===== config.mk =====
export PLATFORM = ihp-sg13g2
export DESIGN_NAME = write_test_sequencer_flat
export DESIGN_NICKNAME = d
export VERILOG_FILES = /design/src/rtl/write_test_sequencer_if.sv /design/src/rtl/write_test_sequencer.sv /design/src/flat_wrapper.sv
export SDC_FILE = /design/constraint.sdc
export NUM_CORES = 1
export LEC_CHECK = 0
export ABC_AREA = 1
export CORE_MARGIN = 25
export CORE_UTILIZATION = 30
export DETAILED_ROUTE_END_ITERATION = 6
export DONT_BUFFER_PORTS = 1
export PLACE_DENSITY_LB_ADDON = 0.25
export SLEW_MARGIN = 0
export SYNTH_ARGS = -nofsm -noshare
export SYNTH_HDL_FRONTEND = slang
export SYNTH_SLANG_ARGS = --single-unit

===== constraint.sdc =====
create_clock -name okClk -period 4.1 [get_ports okClk]
set_input_delay 0.615 -clock okClk [delete_from_list [all_inputs] [get_ports okClk]]
set_output_delay 0.615 -clock okClk [all_outputs]
set_load 0.05 [all_outputs]

===== src/rtl/write_test_sequencer_if.sv =====
// write_test_sequencer_if: host/datapath-facing signals of the write test sequencer.
// master = host/testbench side, slave = sequencer side.
interface write_test_sequencer_if;
  logic        start;
  logic        abort;
  logic [31:0] transfer_words;
  logic        wr_strobe;
  logic        rd_valid;
  logic [31:0] error_count;
  logic        fifo_rst;
  logic        pattern_rst;
  logic        timer_on;
  logic [63:0] clk_counts;
  logic [31:0] words_written;
  logic [31:0] words_checked;
  logic        busy;
  logic        done;
  logic [2:0]  status;
  logic [2:0]  state;

  modport master (
    output start, abort, transfer_words, wr_strobe, rd_valid, error_count,
    input  fifo_rst, pattern_rst, timer_on, clk_counts, words_written, words_checked,
           busy, done, status, state
  );

  modport slave (
    input  start, abort, transfer_words, wr_strobe, rd_valid, error_count,
    output fifo_rst, pattern_rst, timer_on, clk_counts, words_written, words_checked,
           busy, done, status, state
  );
endinterface


===== src/rtl/write_test_sequencer.sv =====
// write_test_sequencer: sequences FIFO/checker reset, cycle-exact write timing and word
// accounting for the pipe-in write throughput test, ending the run once the programmed
// number of words has been written and checked.
// Optional idle-write watchdog is built only when WTS_TIMEOUT_EN is defined.
module write_test_sequencer #(
  parameter int unsigned CLEAR_CYCLES   = 4,
  parameter int unsigned TIMEOUT_CYCLES = 1000000
) (
  input logic                   okClk,
  input logic                   reset_n,
  write_test_sequencer_if.slave bus
);

  typedef enum logic [2:0] {
    StIdle  = 3'd0,
    StClear = 3'd1,
    StArmed = 3'd2,
    StRun   = 3'd3,
    StDrain = 3'd4,
    StDone  = 3'd5
  } state_e;

  localparam logic [2:0] StatOk      = 3'd0;
  localparam logic [2:0] StatErr     = 3'd1;
  localparam logic [2:0] StatAbort   = 3'd2;
  localparam logic [2:0] StatTimeout = 3'd3;
  localparam logic [2:0] StatOverrun = 3'd4;

  localparam logic [31:0] ClearLast  = 32'(CLEAR_CYCLES - 1);
  localparam logic [31:0] TimeoutLim = 32'(TIMEOUT_CYCLES);

  state_e      r_state, w_state_d;
  logic [31:0] r_len, w_len_d;
  logic [31:0] r_clr_cnt, w_clr_cnt_d;
  logic [63:0] r_clk_counts, w_clk_counts_d;
  logic [31:0] r_words_written, w_words_written_d;
  logic [31:0] r_words_checked, w_words_checked_d;
  logic        r_overrun, w_overrun_d;
  logic [2:0]  r_status, w_status_d;
  logic        r_fifo_rst, r_pattern_rst, r_timer_on, r_busy, r_done;

  logic        w_in_run_phase;
  logic [31:0] w_written_inc;
  logic [31:0] w_checked_inc;
  logic        w_timeout;

  assign w_in_run_phase = (r_state == StArmed) || (r_state == StRun) || (r_state == StDrain);
  assign w_written_inc  = r_words_written + 32'd1;
  // Checked count saturates at the latched length.
  assign w_checked_inc  = (bus.rd_valid && (r_words_checked != r_len)) ?
                          r_words_checked + 32'd1 : r_words_checked;

`ifdef WTS_TIMEOUT_EN
  logic [31:0] r_wdog, w_wdog_d;

  // Idle watchdog: any write or checked beat restarts the count.
  always_comb begin
    w_wdog_d  = '0;
    w_timeout = 1'b0;
    if (w_in_run_phase && !(bus.wr_strobe || bus.rd_valid)) begin
      w_wdog_d  = r_wdog + 32'd1;
      w_timeout = (w_wdog_d == TimeoutLim);
    end
  end

  // Watchdog counter register.
  always_ff @(posedge okClk or negedge reset_n) begin
    if (!reset_n) begin
      r_wdog <= '0;
    end else begin
      r_wdog <= w_wdog_d;
    end
  end
`else
  // Watchdog compiled out: a run waits indefinitely (limit kept only as a reference).
  assign w_timeout = (TimeoutLim == 32'd0) && 1'b0;
`endif

  // Next-state, counters and final status.
  always_comb begin
    w_state_d         = r_state;
    w_len_d           = r_len;
    w_clr_cnt_d       = r_clr_cnt;
    w_clk_counts_d    = r_clk_counts;
    w_words_written_d = r_words_written;
    w_words_checked_d = r_words_checked;
    w_overrun_d       = r_overrun;
    w_status_d        = r_status;

    case (r_state)
      StIdle, StDone: begin
        // Abort wins over a coincident start.
        if (bus.start && !bus.abort && (bus.transfer_words != 32'd0)) begin
          w_len_d           = bus.transfer_words;
          w_clr_cnt_d       = '0;
          w_clk_counts_d    = '0;
          w_words_written_d = '0;
          w_words_checked_d = '0;
          w_overrun_d       = 1'b0;
          w_status_d        = StatOk;
          w_state_d         = StClear;
        end
      end
      StClear: begin
        if (bus.abort) begin
          w_state_d  = StDone;
          w_status_d = StatAbort;
        end else if (r_clr_cnt == ClearLast) begin
          w_state_d = StArmed;
        end else begin
          w_clr_cnt_d = r_clr_cnt + 32'd1;
        end
      end
      StArmed: begin
        if (bus.abort) begin
          w_state_d  = StDone;
          w_status_d = StatAbort;
        end else if (w_timeout) begin
          w_state_d  = StDone;
          w_status_d = StatTimeout;
        end else begin
          w_words_checked_d = w_checked_inc;
          // The first write is both counted and timed.
          if (bus.wr_strobe) begin
            w_clk_counts_d    = r_clk_counts + 64'd1;
            w_words_written_d = w_written_inc;
            w_state_d         = (w_written_inc == r_len) ? StDrain : StRun;
          end
        end
      end
      StRun: begin
        if (bus.abort) begin
          w_state_d  = StDone;
          w_status_d = StatAbort;
        end else if (w_timeout) begin
          w_state_d  = StDone;
          w_status_d = StatTimeout;
        end else begin
          w_clk_counts_d    = r_clk_counts + 64'd1;
          w_words_checked_d = w_checked_inc;
          if (bus.wr_strobe) begin
            w_words_written_d = w_written_inc;
            if (w_written_inc == r_len) w_state_d = StDrain;
          end
        end
      end
      StDrain: begin
        if (bus.abort) begin
          w_state_d  = StDone;
          w_status_d = StatAbort;
        end else if (w_timeout) begin
          w_state_d  = StDone;
          w_status_d = StatTimeout;
        end else begin
          w_words_checked_d = w_checked_inc;
          // Writes past the programmed length are flagged, never counted.
          if (bus.wr_strobe) w_overrun_d = 1'b1;
          if (w_checked_inc == r_len) begin
            w_state_d = StDone;
            if (r_overrun || bus.wr_strobe) begin
              w_status_d = StatOverrun;
            end else if (bus.error_count != 32'd0) begin
              w_status_d = StatErr;
            end else begin
              w_status_d = StatOk;
            end
          end
        end
      end
      default: w_state_d = StIdle;
    endcase
  end

  // State and counter registers.
  always_ff @(posedge okClk or negedge reset_n) begin
    if (!reset_n) begin
      r_state         <= StIdle;
      r_len           <= '0;
      r_clr_cnt       <= '0;
      r_clk_counts    <= '0;
      r_words_written <= '0;
      r_words_checked <= '0;
      r_overrun       <= 1'b0;
      r_status        <= StatOk;
    end else begin
      r_state         <= w_state_d;
      r_len           <= w_len_d;
      r_clr_cnt       <= w_clr_cnt_d;
      r_clk_counts    <= w_clk_counts_d;
      r_words_written <= w_words_written_d;
      r_words_checked <= w_words_checked_d;
      r_overrun       <= w_overrun_d;
      r_status        <= w_status_d;
    end
  end

  // Control outputs registered from next state so they align with the state output.
  always_ff @(posedge okClk or negedge reset_n) begin
    if (!reset_n) begin
      r_fifo_rst    <= 1'b0;
      r_pattern_rst <= 1'b0;
      r_timer_on    <= 1'b0;
      r_busy        <= 1'b0;
      r_done        <= 1'b0;
    end else begin
      r_fifo_rst    <= (w_state_d == StClear);
      r_pattern_rst <= (w_state_d == StClear) && (w_clr_cnt_d == ClearLast);
      r_timer_on    <= (w_state_d == StRun);
      r_busy        <= (w_state_d != StIdle) && (w_state_d != StDone);
      r_done        <= (w_state_d == StDone);
    end
  end

  assign bus.fifo_rst      = r_fifo_rst;
  assign bus.pattern_rst   = r_pattern_rst;
  assign bus.timer_on      = r_timer_on;
  assign bus.clk_counts    = r_clk_counts;
  assign bus.words_written = r_words_written;
  assign bus.words_checked = r_words_checked;
  assign bus.busy          = r_busy;
  assign bus.done          = r_done;
  assign bus.status        = r_status;
  assign bus.state         = r_state;

endmodule


===== src/flat_wrapper.sv =====
// flat-port wrapper written by rule: the top's interface ports become plain ports
module write_test_sequencer_flat 
#(
  parameter int unsigned CLEAR_CYCLES   = 4,
  parameter int unsigned TIMEOUT_CYCLES = 1000000
)
  (okClk, reset_n, bus_start, bus_abort, bus_transfer_words, bus_wr_strobe, bus_rd_valid, bus_error_count, bus_fifo_rst, bus_pattern_rst, bus_timer_on, bus_clk_counts, bus_words_written, bus_words_checked, bus_busy, bus_done, bus_status, bus_state);
  write_test_sequencer_if bus_i ();
  input logic okClk;
  input logic reset_n;
  input wire logic [$bits(bus_i.start)-1:0] bus_start;
  input wire logic [$bits(bus_i.abort)-1:0] bus_abort;
  input wire logic [$bits(bus_i.transfer_words)-1:0] bus_transfer_words;
  input wire logic [$bits(bus_i.wr_strobe)-1:0] bus_wr_strobe;
  input wire logic [$bits(bus_i.rd_valid)-1:0] bus_rd_valid;
  input wire logic [$bits(bus_i.error_count)-1:0] bus_error_count;
  output wire logic [$bits(bus_i.fifo_rst)-1:0] bus_fifo_rst;
  output wire logic [$bits(bus_i.pattern_rst)-1:0] bus_pattern_rst;
  output wire logic [$bits(bus_i.timer_on)-1:0] bus_timer_on;
  output wire logic [$bits(bus_i.clk_counts)-1:0] bus_clk_counts;
  output wire logic [$bits(bus_i.words_written)-1:0] bus_words_written;
  output wire logic [$bits(bus_i.words_checked)-1:0] bus_words_checked;
  output wire logic [$bits(bus_i.busy)-1:0] bus_busy;
  output wire logic [$bits(bus_i.done)-1:0] bus_done;
  output wire logic [$bits(bus_i.status)-1:0] bus_status;
  output wire logic [$bits(bus_i.state)-1:0] bus_state;
  assign bus_i.start = bus_start;
  assign bus_i.abort = bus_abort;
  assign bus_i.transfer_words = bus_transfer_words;
  assign bus_i.wr_strobe = bus_wr_strobe;
  assign bus_i.rd_valid = bus_rd_valid;
  assign bus_i.error_count = bus_error_count;
  assign bus_fifo_rst = bus_i.fifo_rst;
  assign bus_pattern_rst = bus_i.pattern_rst;
  assign bus_timer_on = bus_i.timer_on;
  assign bus_clk_counts = bus_i.clk_counts;
  assign bus_words_written = bus_i.words_written;
  assign bus_words_checked = bus_i.words_checked;
  assign bus_busy = bus_i.busy;
  assign bus_done = bus_i.done;
  assign bus_status = bus_i.status;
  assign bus_state = bus_i.state;
  write_test_sequencer #(.CLEAR_CYCLES(CLEAR_CYCLES), .TIMEOUT_CYCLES(TIMEOUT_CYCLES)) u_core (.okClk(okClk), .reset_n(reset_n), .bus(bus_i));
endmodule

===== ihp-sg13g2_excerpts/config.mk =====
# From ihp-sg13g2/config.mk (excerpt)
# The design's config.mk overrides what is set with ?=.
export DONT_USE_CELLS += \
sg13g2_lgcp_1 \
sg13g2_sighold \
sg13g2_slgcp_1 \
sg13g2_dfrbp_2
export IO_PLACER_V ?= Metal2
export IO_PLACER_H ?= Metal3
export MIN_ROUTING_LAYER    ?= Metal2
export MAX_ROUTING_LAYER    ?= Metal5

===== ihp-sg13g2_excerpts/tech.lef =====
# From ihp-sg13g2/lef/sg13g2_tech.lef (excerpt)
LAYER Metal2
  TYPE ROUTING ;
  DIRECTION VERTICAL ;
  PITCH 0.48 ;
  WIDTH 0.20 ;
END Metal2
LAYER Metal3
  TYPE ROUTING ;
  DIRECTION HORIZONTAL ;
  PITCH 0.42 ;
  WIDTH 0.20 ;
END Metal3
LAYER Metal4
  TYPE ROUTING ;
  DIRECTION VERTICAL ;
  PITCH 0.48 ;
  WIDTH 0.20 ;
END Metal4
LAYER Metal5
  TYPE ROUTING ;
  DIRECTION HORIZONTAL ;
  PITCH 0.42 ;
  WIDTH 0.20 ;
END Metal5
# From ihp-sg13g2/lef/sg13g2_stdcell.lef (excerpt)
SITE CoreSite
  CLASS CORE ;
  SIZE 0.48 BY 3.78 ;
END CoreSite

===== ihp-sg13g2_excerpts/setRC.tcl =====
# From ihp-sg13g2/setRC.tcl (excerpt)
# kohm/um and pF/um, for estimates until the routed wires are extracted.
set_layer_rc -layer Metal2 -resistance 2.53519E-03 -capacitance 1.69121E-04
set_layer_rc -layer Metal3 -resistance 1.54329E-03 -capacitance 1.82832E-04
set_layer_rc -layer Metal4 -resistance 6.31424E-04 -capacitance 1.66454E-04
set_layer_rc -layer Metal5 -resistance 6.84051E-04 -capacitance 8.57431E-05
set_wire_rc -signal -resistance 2.07259E-03 -capacitance 1.73072E-04
set_wire_rc -clock -resistance 2.48603E-03 -capacitance 1.44812E-04

===== ihp-sg13g2_excerpts/cells.lib =====
/* Parts of the Liberty data used for synthesis and timing (excerpt, values as in the source).
   Cells: for some kinds of gate, the type with the most total area after synthesis (run 1). It also
   covers part of the worst setup path after synthesis (run 1). Delay tables are given for some arcs
   of that path, cut to the rows and columns near its slews and loads. Where several tables fit an
   arc's edges, the slowest sets its delay; tables that set no delay on this path are left out.
   Everything else is left out. */
/* ihp-sg13g2/lib/sg13g2_stdcell_typ_1p20V_25C.lib */
library (sg13g2_stdcell_typ_1p20V_25C) {
  delay_model : table_lookup;
  capacitive_load_unit (1,pf);
  leakage_power_unit : "1pW";
  time_unit : "1ns";
  voltage_unit : "1V";
  nom_temperature : 25;
  nom_voltage : 1.2;
  operating_conditions (sg13g2_stdcell_typ_1p20V_25C) {
    process : 1;
    temperature : 25;
    voltage : 1.2;
  }
  lu_table_template (TIMING_DELAY_7x7ds1) {
    variable_1 : input_net_transition;
    variable_2 : total_output_net_capacitance;
  }
  cell (sg13g2_dfrbpq_1) {
    area : 48.9888;
    cell_leakage_power : 510.516;
    pin (Q) {
      direction : "output";
      function : "IQ";
      timing () {
        related_pin : "CLK";
        timing_sense : non_unate;
        timing_type : rising_edge;
        cell_rise (TIMING_DELAY_7x7ds1) {
          index_1 ("0.0186, 0.0966");
          index_2 ("0.0648, 0.108");
          values ( \
            "0.336742, 0.456284", \
            "0.374646, 0.494267" \
          );
        }
      }
    }
    pin (CLK) {
      direction : "input";
      capacitance : 0.00276968;
      rise_capacitance : 0.00296935;
      fall_capacitance : 0.00253673;
    }
    pin (D) {
      direction : "input";
      capacitance : 0.00141962;
      rise_capacitance : 0.00140953;
      fall_capacitance : 0.00142972;
    }
    pin (RESET_B) {
      direction : "input";
      capacitance : 0.00508666;
      rise_capacitance : 0.00509659;
      fall_capacitance : 0.00507838;
    }
    ff (IQ,IQN) {
      clear : "RESET_B'";
      clocked_on : "CLK";
      next_state : "D";
    }
  }
  cell (sg13g2_inv_1) {
    area : 5.4432;
    cell_leakage_power : 63.0032;
    pin (Y) {
      direction : "output";
      function : "!(A)";
    }
    pin (A) {
      direction : "input";
      capacitance : 0.00286745;
      rise_capacitance : 0.0029192;
      fall_capacitance : 0.00281571;
    }
  }
  cell (sg13g2_nand2_1) {
    area : 7.2576;
    cell_leakage_power : 81.2456;
    pin (Y) {
      direction : "output";
      function : "!(A*B)";
      timing () {
        related_pin : "A";
        timing_sense : negative_unate;
        timing_type : combinational;
        cell_rise (TIMING_DELAY_7x7ds1) {
          index_1 ("0.0186, 0.0966, 0.174");
          index_2 ("0.001, 0.0234");
          values ( \
            "0.022718, 0.0868603", \
            "0.0437056, 0.129513", \
            "0.0541793, 0.163308" \
          );
        }
      }
    }
    pin (A) {
      direction : "input";
      capacitance : 0.00288593;
      rise_capacitance : 0.00292764;
      fall_capacitance : 0.00284422;
    }
    pin (B) {
      direction : "input";
      capacitance : 0.00297812;
      rise_capacitance : 0.00309603;
      fall_capacitance : 0.0028602;
    }
  }
  cell (sg13g2_nor2_1) {
    area : 7.2576;
    cell_leakage_power : 82.9235;
    pin (Y) {
      direction : "output";
      function : "!(A+B)";
    }
    pin (A) {
      direction : "input";
      capacitance : 0.00304068;
      rise_capacitance : 0.00301218;
      fall_capacitance : 0.00306918;
    }
    pin (B) {
      direction : "input";
      capacitance : 0.00291906;
      rise_capacitance : 0.00299277;
      fall_capacitance : 0.00284534;
    }
  }
  cell (sg13g2_nor2_2) {
    area : 10.8864;
    pin (Y) {
      direction : "output";
      function : "!(A+B)";
      timing () {
        related_pin : "B";
        timing_sense : negative_unate;
        timing_type : combinational;
        cell_rise (TIMING_DELAY_7x7ds1) {
          index_1 ("0.0186, 0.0966, 0.174, 0.3294, 0.6408");
          index_2 ("0.001, 0.0234");
          values ( \
            "0.0310609, 0.0993172", \
            "0.0515849, 0.133242", \
            "0.062146, 0.161613", \
            "0.0767924, 0.204997", \
            "0.0960221, 0.26652" \
          );
        }
      }
    }
    pin (A) {
      direction : "input";
      capacitance : 0.00580332;
      rise_capacitance : 0.0057576;
      fall_capacitance : 0.00584904;
    }
    pin (B) {
      direction : "input";
      capacitance : 0.00560432;
      rise_capacitance : 0.00575112;
      fall_capacitance : 0.00545751;
    }
  }
  cell (sg13g2_xnor2_1) {
    area : 14.5152;
    cell_leakage_power : 194.767;
    pin (Y) {
      direction : "output";
      function : "!(A^B)";
      timing () {
        related_pin : "B";
        timing_sense : positive_unate;
        timing_type : combinational;
        when : "A";
        cell_rise (TIMING_DELAY_7x7ds1) {
          index_1 ("0.0966, 0.174, 0.3294");
          index_2 ("0.001, 0.0234");
          values ( \
            "0.100331, 0.168662", \
            "0.121679, 0.190904", \
            "0.151833, 0.223555" \
          );
        }
      }
      timing () {
        related_pin : "B";
        timing_sense : non_unate;
        timing_type : combinational;
        cell_rise (TIMING_DELAY_7x7ds1) {
          index_1 ("0.0966, 0.174");
          index_2 ("0.001, 0.0234");
          values ( \
            "0.0754391, 0.216223", \
            "0.0931871, 0.250497" \
          );
        }
      }
    }
    pin (A) {
      direction : "input";
      capacitance : 0.00562179;
      rise_capacitance : 0.00565498;
      fall_capacitance : 0.0055886;
    }
    pin (B) {
      direction : "input";
      capacitance : 0.00508831;
      rise_capacitance : 0.00510961;
      fall_capacitance : 0.00506701;
    }
  }
}

Cells and area after synthesis (run 1), for the excerpt's cell types:

Cells by type
* dfrbpq_1: count 204, area of all instances 9993.7 um2
* nand2_1: count 242, area of all instances 1756.3 um2
* nor2_1: count 186, area of all instances 1349.9 um2
* inv_1: count 200, area of all instances 1088.6 um2
* xnor2_1: count 71, area of all instances 1030.6 um2
* nor2_2: count 11, area of all instances 119.8 um2
* other types (22): count 610, area of all instances 6052.6 um2
* all cells: count 1524, area of all instances 21391.5 um2

Worst setup path after synthesis (run 1), arc by arc:

OpenSTA, ideal clock, no wires.

* path kind: flip-flop to flip-flop
* clock arrival at the launching flip-flop: 0.0000 ns

Arcs
* dfrbpq_1: timing arc CLK -> Q, transitions rise -> rise, input slew 0.0000 ns, fanout 6, output load 0.0677 pF, cell delay 0.3358 ns
* nand3_1: timing arc A -> Y, transitions rise -> fall, input slew 0.2808 ns, fanout 4, output load 0.0163 pF, cell delay 0.2320 ns
* nor2_2: timing arc B -> Y, transitions fall -> rise, input slew 0.1940 ns, fanout 3, output load 0.0110 pF, cell delay 0.1099 ns
* nand3_1: timing arc A -> Y, transitions rise -> fall, input slew 0.0916 ns, fanout 4, output load 0.0141 pF, cell delay 0.1536 ns
* nor2_2: timing arc B -> Y, transitions fall -> rise, input slew 0.1651 ns, fanout 3, output load 0.0115 pF, cell delay 0.1067 ns
* nand2_2: timing arc A -> Y, transitions rise -> fall, input slew 0.0890 ns, fanout 4, output load 0.0141 pF, cell delay 0.0806 ns
* nor2_2: timing arc B -> Y, transitions fall -> rise, input slew 0.0807 ns, fanout 3, output load 0.0088 pF, cell delay 0.0749 ns
* nand3_1: timing arc A -> Y, transitions rise -> fall, input slew 0.0643 ns, fanout 3, output load 0.0112 pF, cell delay 0.1240 ns
* nor2_2: timing arc B -> Y, transitions fall -> rise, input slew 0.1456 ns, fanout 2, output load 0.0058 pF, cell delay 0.0784 ns
* nand3_1: timing arc A -> Y, transitions rise -> fall, input slew 0.0639 ns, fanout 4, output load 0.0165 pF, cell delay 0.1578 ns
* nor2_2: timing arc B -> Y, transitions fall -> rise, input slew 0.1837 ns, fanout 1, output load 0.0029 pF, cell delay 0.0717 ns
* nand4_1: timing arc A -> Y, transitions rise -> fall, input slew 0.0582 ns, fanout 3, output load 0.0134 pF, cell delay 0.1713 ns
* (+4 left out)
* nor2_2: timing arc B -> Y, transitions fall -> rise, input slew 0.0672 ns, fanout 5, output load 0.0146 pF, cell delay 0.0904 ns
* nand3_1: timing arc A -> Y, transitions rise -> fall, input slew 0.0841 ns, fanout 3, output load 0.0108 pF, cell delay 0.1293 ns
* xnor2_1: timing arc B -> Y, transitions fall -> rise, input slew 0.1393 ns, fanout 2, output load 0.0086 pF, cell delay 0.1364 ns
* xnor2_1: timing arc B -> Y, transitions rise -> rise, input slew 0.1171 ns, fanout 1, output load 0.0058 pF, cell delay 0.1205 ns
* nor2_2: timing arc B -> Y, transitions rise -> fall, input slew 0.0919 ns, fanout 1, output load 0.0055 pF, cell delay 0.0469 ns
* nand2_2: timing arc B -> Y, transitions fall -> rise, input slew 0.0299 ns, fanout 4, output load 0.0173 pF, cell delay 0.0524 ns
* nand2_1: timing arc A -> Y, transitions rise -> fall, input slew 0.0499 ns, fanout 1, output load 0.0028 pF, cell delay 0.0477 ns
* nand2_1: timing arc A -> Y, transitions fall -> rise, input slew 0.0417 ns, fanout 1, output load 0.0029 pF, cell delay 0.0350 ns
* nand2_1: timing arc A -> Y, transitions rise -> fall, input slew 0.0358 ns, fanout 5, output load 0.0130 pF, cell delay 0.0879 ns
* nor2_1: timing arc B -> Y, transitions fall -> rise, input slew 0.0890 ns, fanout 1, output load 0.0029 pF, cell delay 0.0684 ns
* nand3_1: timing arc A -> Y, transitions rise -> fall, input slew 0.0567 ns, fanout 1, output load 0.0026 pF, cell delay 0.0667 ns
* nor2b_2: timing arc B_N -> Y, transitions fall -> fall, input slew 0.0535 ns, fanout 1, output load 0.0014 pF, cell delay 0.0871 ns

* arrival: 3.1932 ns
* data required time: 3.9818 ns
* slack: 0.7886 ns

==> metrics, run 1 <==
status=complete, no violations; post-synthesis cell count=1524; Largest stage delay, worst path=0.22 ns; Distinct cells, synth=28; Post-CTS Hold Fix Bufs=0; Final Cycle Share=0.903; Post-synth top cells=242 x nand2_1, 204 x dfrbpq_1, 200 x inv_1, 186 x nor2_1, 108 x o21ai_1; vias=10200; CTS Sinks=about 200; insertion delay to the later sink of the worst-skew pair=0.31 ns; Hold Path End=u_core.r_clr_cnt[15]$_DFF_PN0_; HP Class=register to register; Crit. Startpoint=u_core.bus.words_written[1]$_DFFE_PN0P_; synthesized area=0.0214 mm2; Initial Util=0.303; Max-Cap Viols=0; Yosys top cell area share=0.467; worst-margin pin slew=0.748 ns; crit path launch type=register; core area=0.0705 mm2; fmax=0.270 GHz; Inst Count DP=1562; initial DRC count=550; Area Overhead vs Synth=8.01%; global-route usage over all layers=0.0678; vias in the first global route=about 10000; first-pass GRT wire length=79.0 mm; post_cts resized=0; relative slew slack=0.702; Post-DRT Antenna Nets=0; GP Congestion=0.517; DRC violations left=0; CTS tree=built; Slew Viols, Final=0; DR WL/cell=33.5 um; Clock Path Buffers=3; Top cell by count, worst path=nor2_2; area of the die=0.101 mm2; most common flop cell mapped by yosys=dfrbpq_1; Sum Neg Setup Slack=0 ns; Die H=317 um; Via density=6.38; fin crit period=about 3.7 ns; CP endpoint kind=register; # nets final=around 1700; fill count=4666; FF-to-FF End=u_core.bus.busy$_DFF_PN0_; Die W=317 um; share of cells above drive strength 1=0.0369; R2R setup slack=approximately 0.4 ns; WP data arrival=3.90 ns; CTS Buf Count=31; detailed placement HPWL=42.4 mm; CTS Root Cell=buf_8; initial antenna violation count=0; Leakage=3040 nW; IO Port Bufs=0; WL final=~54 mm; design area=0.0231 mm2; DP Worst Slack=0.193 ns; final hold vios=0; synthesized area per cell=around 14 um2; Worst Skew=0.00894 ns; Syn. warnings=1; Area after DPL=0.0217 mm2; Multi-input gate area=about 0.01 mm2; Yosys reg bits=204; most frequent cell after synthesis=nand2_1; Worst-path clk slew=0.03 ns; Cell Pwr Density=302 mW/mm2; RSZ-0062 raised after global routing=yes; Tapcell Cnt=0; Finished Layout Cells=1600; syn nets=about 1600; TritonRoute pass-1 iters=5; GR Overflow Total=0; # rows=70; post-synthesis sequential area ratio=0.467; max-fanout violation count=0; largest net degree at the start of global routing=just over 200; Hold Crit Depth=2; peak supply drop=0.0148 V; WHS=just over 0.3 ns; fin worst setup slack=0.398 ns; Worst EP required=4.29 ns; I/O pin count=around 210; Worst Reg2Reg Path Length in Cells=28; Post-CTS Setup Repair Bufs=0; setup violators final=0; register area=0.00999 mm2; H-tree depth=2; Ant. Diodes=0; largest cells by area after synthesis=dfrbpq_1 47%, nand2_1 8.2%, nor2_1 6.3%; Yosys top cell by area=dfrbpq_1; slowest CP cell=nand4_1; kind of critical path=register to register; start of the worst register-to-register path=u_core.bus.words_written[1]$_DFFE_PN0P_; CP Max Fanout=5; Hold Crit Start=u_core.r_clr_cnt[15]$_DFF_PN0_
-- cells in the final DEF, fill, tap and decap left out, drive strengths merged, types with 5 or more instances in the layout --
master,Yosys,routed
dfrbpq,204,204
a221oi,7,7
xor2,25,25
o21ai,108,108
nor2,197,197
nor3,89,89
nand3,95,95
mux2,21,21
inv,200,201
and2,16,16
nand2b,15,15
nand4,32,32
nor4,32,32
nor2b,22,22
a22oi,6,6
buf,46,121
a21oi,70,70
xnor2,71,71
nand3b,5,5
nand2,250,250
-- metal layers --
metal,global-route usage,routed length (um)
Metal5,0,0
Metal3,0.110,24000
Metal2,0.167,28700
Metal4,0,838
-- power breakdown --
part,switching [mW],internal [mW]
sequential,0.292,3.17
combinational,1.19,0.620
clock,0.626,1.08
-- how the worst max path moves through the flow --
stage | end | slack (ns)
finish | u_core.bus.busy$_DFF_PN0_ | 0.40
global route | u_core.bus.busy$_DFF_PN0_ | -0.06
CTS | u_core.bus.busy$_DFF_PN0_ | 0.35
detailed placement | u_core.bus.clk_counts[46]$_DFFE_PN0P_ | 0.19
global placement | u_core.bus.clk_counts[46]$_DFFE_PN0P_ | 0.20
floorplan | u_core.bus.busy$_DFF_PN0_ | 0.79
-- cell type report --
| cell class | instances | area share |
|---|---|---|
| Clock buffer | 33 | 0.0601 |
| Sequential cell | 204 | 0.433 |
| Inverter | 200 | 0.0471 |
| Clock inverter | 1 | 0.000471 |
| Timing Repair Buffer | 88 | 0.0280 |
| Multi-Input combinational cell | 1074 | 0.432 |
-- flip-flops by register name, summed over array words and instances, names as in the netlist --
register	flops
u_core.r_len	32
u_core.bus.status	3
u_core.bus.state	3
u_core.bus.done	1
u_core.bus.timer_on	1
u_core.bus.words_checked	32
u_core.r_overrun	1
u_core.bus.words_written	32
u_core.bus.clk_counts	64
u_core.bus.busy	1
u_core.r_clr_cnt	32
u_core.bus.pattern_rst	1
u_core.bus.fifo_rst	1
-- cell families (layout without fill, tap and decap cells) --
logic type      after synthesis  after routing  share of synthesized area
xor+xnor                     96             96                     0.0651
compound gates              195            195                     0.0857
mux                          21             21                     0.0178
simple gates                762            762                      0.298
buf+inv                     246            322                     0.0665
flops                       204            204                      0.467
-- critical path: cells and delay by family, from the launching register on --
family        cells  cell delay (ns)
flops             1             0.18
simple gates     25             2.97
buf+inv           1             0.12
xor+xnor          2             0.30
-- through the flow --
step                      power (mW)  utilization
after global placement          5.32        0.307
after CTS                       7.04        0.327
after floorplan                 4.73            -
after detailed placement        5.33        0.307
final                           6.97        0.328
after global routing            7.34        0.328
Note: power is estimated with default switching activity, not from simulation.
==> run 2, diff against run 1 <==
CTS_BUF_LIST = sg13g2_buf_8   (was not set)
PLACE_DENSITY_LB_ADDON = 0.08   (was 0.25)
==> metrics, run 2 (synthesis results as in run 1) <==
area of the die=0.101 mm2 (unchanged); CTS Sinks=204 (unchanged); commonest cells after routing, fill and taps aside=242 x nand2_1, 204 x inv_1, 204 x dfrbpq_1; Post-CTS Hold Fix Bufs=0 (unchanged); GP Congestion=0.505 (-2.4%); TritonRoute pass-1 iters=4 (-1); DR WL/cell=34.9 um (+4.1%); Via density=6.39 (+0.11%); peak supply drop=0.00808 V (-46%); start of the worst register-to-register path=u_core.bus.words_written[2]$_DFFE_PN0P_; Ant. Diodes=0 (unchanged); core area=0.0705 mm2 (unchanged); crit path launch type=register; FF-to-FF End=u_core.bus.busy$_DFF_PN0_; Area Overhead vs Synth=5.58%; slowest CP cell=nand3_1; commonest non-fill, non-tap cell in the layout=nand2_1; total power=6.45 mW (-7.5%); Worst Reg2Reg Path Length in Cells=29 (+3.6%); Crit. Startpoint=u_core.bus.words_written[2]$_DFFE_PN0P_; RSZ-0062 raised after global routing=no; WP data arrival=3.84 ns (-0.06 ns); fmax=0.273 GHz (+1.2%); Area after DPL=0.0217 mm2 (+0.14%); Largest stage delay, worst path=0.19 ns (-0.03 ns); Final Cycle Share=0.893 (-0.0104); Worst Skew=0.0129 ns (+0.00398 ns); global-route usage over all layers=0.0716 (+0.00376); kind of critical path=register to register; status=complete, no violations; Post-DRT Antenna Nets=0 (unchanged); Cell Pwr Density=286 mW/mm2 (-5.3%); insertion delay to the later sink of the worst-skew pair=0.30 ns (about the same); share of cells above drive strength 1=0.0378 (+0.000966); detailed placement HPWL=44.3 mm (+4.4%); # nets final=1678 (+0.54%); CP endpoint kind=register; worst setup path end=u_core.bus.busy$_DFF_PN0_; Clock Path Buffers=3 (unchanged); relative slew slack=0.607 (-0.0945); WHS=0.316 ns (+0.00927 ns); DRC violations left=0 (unchanged); Leakage=3050 nW (+0.29%); GR Overflow Total=0 (unchanged); HP Class=register to register; CTS Buf Count=31 (unchanged); max-fanout violation count=0 (unchanged); worst-margin pin slew=0.985 ns (+0.237 ns); Die H=317 um (unchanged); vias in the first global route=10500 (+2.4%); setup violators final=0 (unchanged); IO Port Bufs=0 (unchanged); initial DRC count=430 (-22%); CP Max Fanout=5 (unchanged); I/O pin count=209 (unchanged); initial antenna violation count=0 (unchanged); Worst-path clk slew=0.03 ns (about the same); first-pass GRT wire length=82.1 mm (+3.9%); post-layout util=0.320 (-0.00736); largest net degree at the start of global routing=205 (unchanged); fin worst setup slack=0.441 ns (+0.0426 ns); Die W=317 um (unchanged); WL final=56.2 mm (+4.9%); Top cell by count, worst path=nor2_2; Worst EP required=4.28 ns (about the same); # rows=70 (unchanged); Slew Viols, Final=0 (unchanged); H-tree depth=2 (unchanged); Initial Util=0.303 (unchanged); design area=0.0226 mm2 (-2.2%); Max-Cap Viols=0 (unchanged); final hold vios=0 (unchanged); Tapcell Cnt=0 (unchanged); R2R setup slack=0.44 ns (+0.04 ns); DP Worst Slack=0.00539 ns (-0.188 ns); CTS tree=built; CTS Root Cell=buf_8; fin crit period=3.66 ns (-0.0426 ns); max reg flops=64 (unchanged); vias=10300 (+0.86%)
## run 2: cell types whose count changed in the layout (fill, tap and decap cells not counted)
cell / before / now
buf_16: 28 / 0
nor4_2: 0 / 1
buf_8: 5 / 33
buf_2: 1 / 3
inv_1: 200 / 204
inv_4: 1 / 0
buf_1: 86 / 93
nor4_1: 32 / 31
## run 2: timing repair
item | in CTS | in global routing
setup buffers | 0 | 9
endpoints found under the setup margin | 0 | 12
hold endpoints to repair | 0 | 0
gates resized for setup | 0 | 1
## run 2: critical path: cells and delay by family, from the launching register on
| kind | cells | cell delay (ns) |
|---|---|---|
| XOR/XNOR | 2 | 0.30 |
| AND/OR/NAND/NOR | 25 | 2.80 |
| buffers and inverters | 2 | 0.25 |
| flip-flops | 1 | 0.18 |
## run 2: cell type report
type / count / area (um2)
Fill cell: 4736 / 47900
Inverter: 200 / 1090
Clock buffer: 33 / 778
Multi-Input combinational cell: 1074 / 9990
Sequential cell: 204 / 9990
Timing Repair Buffer: 97 / 717
Clock inverter: 4 / 21.8
## run 2: report_power, final
group	total (mW)	internal [mW]	switching (mW)
registers	3.46	3.16	0.297
clock network	1.15	0.596	0.550
logic	1.85	0.627	1.22
total	6.45	4.39	2.07
## run 2: metal layers
layer	vias up	global-route usage	routed length [um]
Metal1	5321	-	-
Metal2	4891	0.176	30500
Metal3	84	0.116	25200
Metal4	0	0	479
Metal5	-	0	0
## run 2: worst min-delay path by stage
stage / start / slack (ns) / cells after the start / to
2_1_floorplan: u_core.r_clr_cnt[15]$_DFF_PN0_ / 0.28 / 2 / u_core.r_clr_cnt[15]$_DFF_PN0_
3_3_place_gp: u_core.r_clr_cnt[15]$_DFF_PN0_ / 0.30 / 2 / u_core.r_clr_cnt[15]$_DFF_PN0_
3_5_place_dp: u_core.r_clr_cnt[15]$_DFF_PN0_ / 0.31 / 2 / u_core.r_clr_cnt[15]$_DFF_PN0_
4_1_cts: u_core.r_clr_cnt[15]$_DFF_PN0_ / 0.32 / 2 / u_core.r_clr_cnt[15]$_DFF_PN0_
5_1_grt: u_core.r_clr_cnt[15]$_DFF_PN0_ / 0.34 / 2 / u_core.r_clr_cnt[15]$_DFF_PN0_
6_report: u_core.r_clr_cnt[15]$_DFF_PN0_ / 0.32 / 2 / u_core.r_clr_cnt[15]$_DFF_PN0_
## run 2: per-stage QoR
step	instances	setup TNS [ns]
5_1_grt	1612	0
3_3_place_gp	1566	-0.0724
6_report	1612	0
4_1_cts	1603	0
3_5_place_dp	1566	0
2_1_floorplan	1524	0
==> run 3, diff against run 2 <==
CORE_MARGIN = 20   (was 25)
==> metrics, run 3 (synthesis results as in run 1) <==
Area Overhead vs Synth=5.33%; DRC violations left=0 (unchanged); commonest cells after routing, fill and taps aside=242 x nand2_1, 202 x inv_1, 202 x dfrbpq_1; commonest non-fill, non-tap cell in the layout=nand2_1; Die W=307 um (-3.2%); H-tree depth=2 (unchanged); Largest stage delay, worst path=0.19 ns (about the same); Ant. Diodes=0 (unchanged); relative slew slack=0.740 (+0.133); CP Max Fanout=5 (unchanged); Cell Pwr Density=285 mW/mm2 (-0.28%); vias in the first global route=10300 (-1.8%); GR Overflow Total=0 (unchanged); CTS Buf Count=31 (unchanged); Final Cycle Share=0.891 (-0.00125); IO Port Bufs=0 (unchanged); RSZ-0062 raised after global routing=no; GP Congestion=0.493 (-2.5%); # nets final=1673 (-0.30%); kind of critical path=register to register; largest net degree at the start of global routing=205 (unchanged); initial DRC count=468 (+8.8%); Buf+Inv Stages, Crit Path=2 (unchanged); HP Class=register to register; Initial Util=0.308 (+0.00440); CTS Sinks=204 (unchanged); fill count=4671 (-1.4%); setup violators final=0 (unchanged); crit path launch type=register; WP data arrival=3.84 ns (about the same); core area=0.0695 mm2 (-1.4%); Tapcell Cnt=0 (unchanged); WL final=54.2 mm (-3.6%); peak supply drop=0.00585 V (-28%); Die H=307 um (-3.2%); detailed placement HPWL=42.7 mm (-3.5%); global-route usage over all layers=0.0741 (+0.00251); vias=10100 (-1.6%); # rows=69 (-1.4%); area of the die=0.0943 mm2 (-6.2%); CP delay by family, top=simple AND/OR/NAND/NOR gates; design area=0.0225 mm2 (-0.23%); Worst Skew=0.00783 ns (-0.00509 ns); slowest CP cell=nand3_1; Post-DRT Antenna Nets=0 (unchanged); CTS Root Cell=buf_8; Via density=6.31 (-1.2%); status=complete, no violations; max-fanout violation count=0 (unchanged); Worst-path clk slew=0.03 ns (about the same); Slew Viols, Final=0 (unchanged); DR WL/cell=33.7 um (-3.2%); Sum Neg Setup Slack=0 ns (unchanged); fmax=0.274 GHz (+0.14%); Area after DPL=0.0217 mm2 (-0.21%); share of cells above drive strength 1=0.0392 (+0.00139); WHS=0.302 ns (-0.0135 ns); insertion delay to the later sink of the worst-skew pair=0.29 ns (about the same); TritonRoute pass-1 iters=4 (unchanged); fin crit period=3.65 ns (-0.00514 ns); Leakage=2990 nW (-1.8%); Top cell by count, worst path=nor2_2; first-pass GRT wire length=79.1 mm (-3.6%); Clock Path Buffers=3 (unchanged); max reg flops=64 (unchanged); worst-margin pin slew=0.652 ns (-0.333 ns); CP endpoint kind=register; I/O pin count=209 (unchanged); Max-Cap Viols=0 (unchanged); final hold vios=0 (unchanged); CTS tree=built; Worst EP required=4.28 ns (about the same); initial antenna violation count=0 (unchanged)
[run 3: per-layer routing]
| metal | GRT usage | routed length, um |
|---|---|---|
| Metal5 | 0 | 0 |
| Metal4 | 0.000363 | 775 |
| Metal3 | 0.122 | 24500 |
| Metal2 | 0.179 | 28900 |
[run 3: layout make-up]
type / instances / area [um2] / area share
Clock inverter: 3 / 18.1 / 0.000805
Multi-Input combinational cell: 1074 / 9980 / 0.443
Clock buffer: 33 / 778 / 0.0345
Timing Repair Buffer: 92 / 675 / 0.0300
Sequential cell: 204 / 10000 / 0.444
Inverter: 200 / 1090 / 0.0483
[run 3: timing repair]
| item | 4_1_cts | 5_1_grt |
|---|---|---|
| hold buffers | 0 | 0 |
| setup buffers | 0 | 10 |
| resized for setup | 0 | 2 |
| setup endpoints to repair | 0 | 9 |
[run 3: report_power, final]
| part | switching (mW) | internal [mW] | total [mW] |
|---|---|---|---|
| Clock | 0.552 | 0.596 | 1.15 |
| Combinational | 1.17 | 0.618 | 1.79 |
| Sequential | 0.318 | 3.16 | 3.48 |
| Total | 2.04 | 4.38 | 6.42 |
[run 3: worst paths after layout]
path                                                         start                        endpoint  slack, ns  depth (start not counted)
setup / recovery           u_core.bus.words_written[1]$_DFFE_PN0P_       u_core.bus.busy$_DFF_PN0_       0.45                         29
hold / removal                      u_core.r_clr_cnt[15]$_DFF_PN0_  u_core.r_clr_cnt[15]$_DFF_PN0_       0.30                          2
setup reg to reg           u_core.bus.words_written[1]$_DFFE_PN0P_       u_core.bus.busy$_DFF_PN0_       0.45                         29
hold reg to reg                     u_core.r_clr_cnt[15]$_DFF_PN0_  u_core.r_clr_cnt[15]$_DFF_PN0_       0.30                          2
max in group asynchronous                                  reset_n    u_core.r_len[19]$_DFFE_PN0P_       3.34                          0
min in group asynchronous                                  reset_n  u_core.r_clr_cnt[14]$_DFF_PN0_       0.48                          0
[run 3: worst register-to-register path, delay by kind of cell (launching register included)]
kind / cells / stage delay, ns
flip-flops: 1 / 0.18
AND/OR/NAND/NOR: 25 / 2.81
buffers and inverters: 2 / 0.26
XOR/XNOR: 2 / 0.29
[run 3: stage by stage]
stage | worst slack (ns) | std cells | util | power, mW
2_1_floorplan | 0.789 | 1524 | - | 4.73
3_3_place_gp | 0.308 | 1560 | 0.312 | 5.35
3_5_place_dp | 0.305 | 1560 | 0.312 | 5.34
4_1_cts | 0.274 | 1596 | 0.323 | 6.50
5_1_grt | 0.0280 | 1606 | 0.324 | 6.80
6_report | 0.446 | 1606 | 0.324 | 6.42
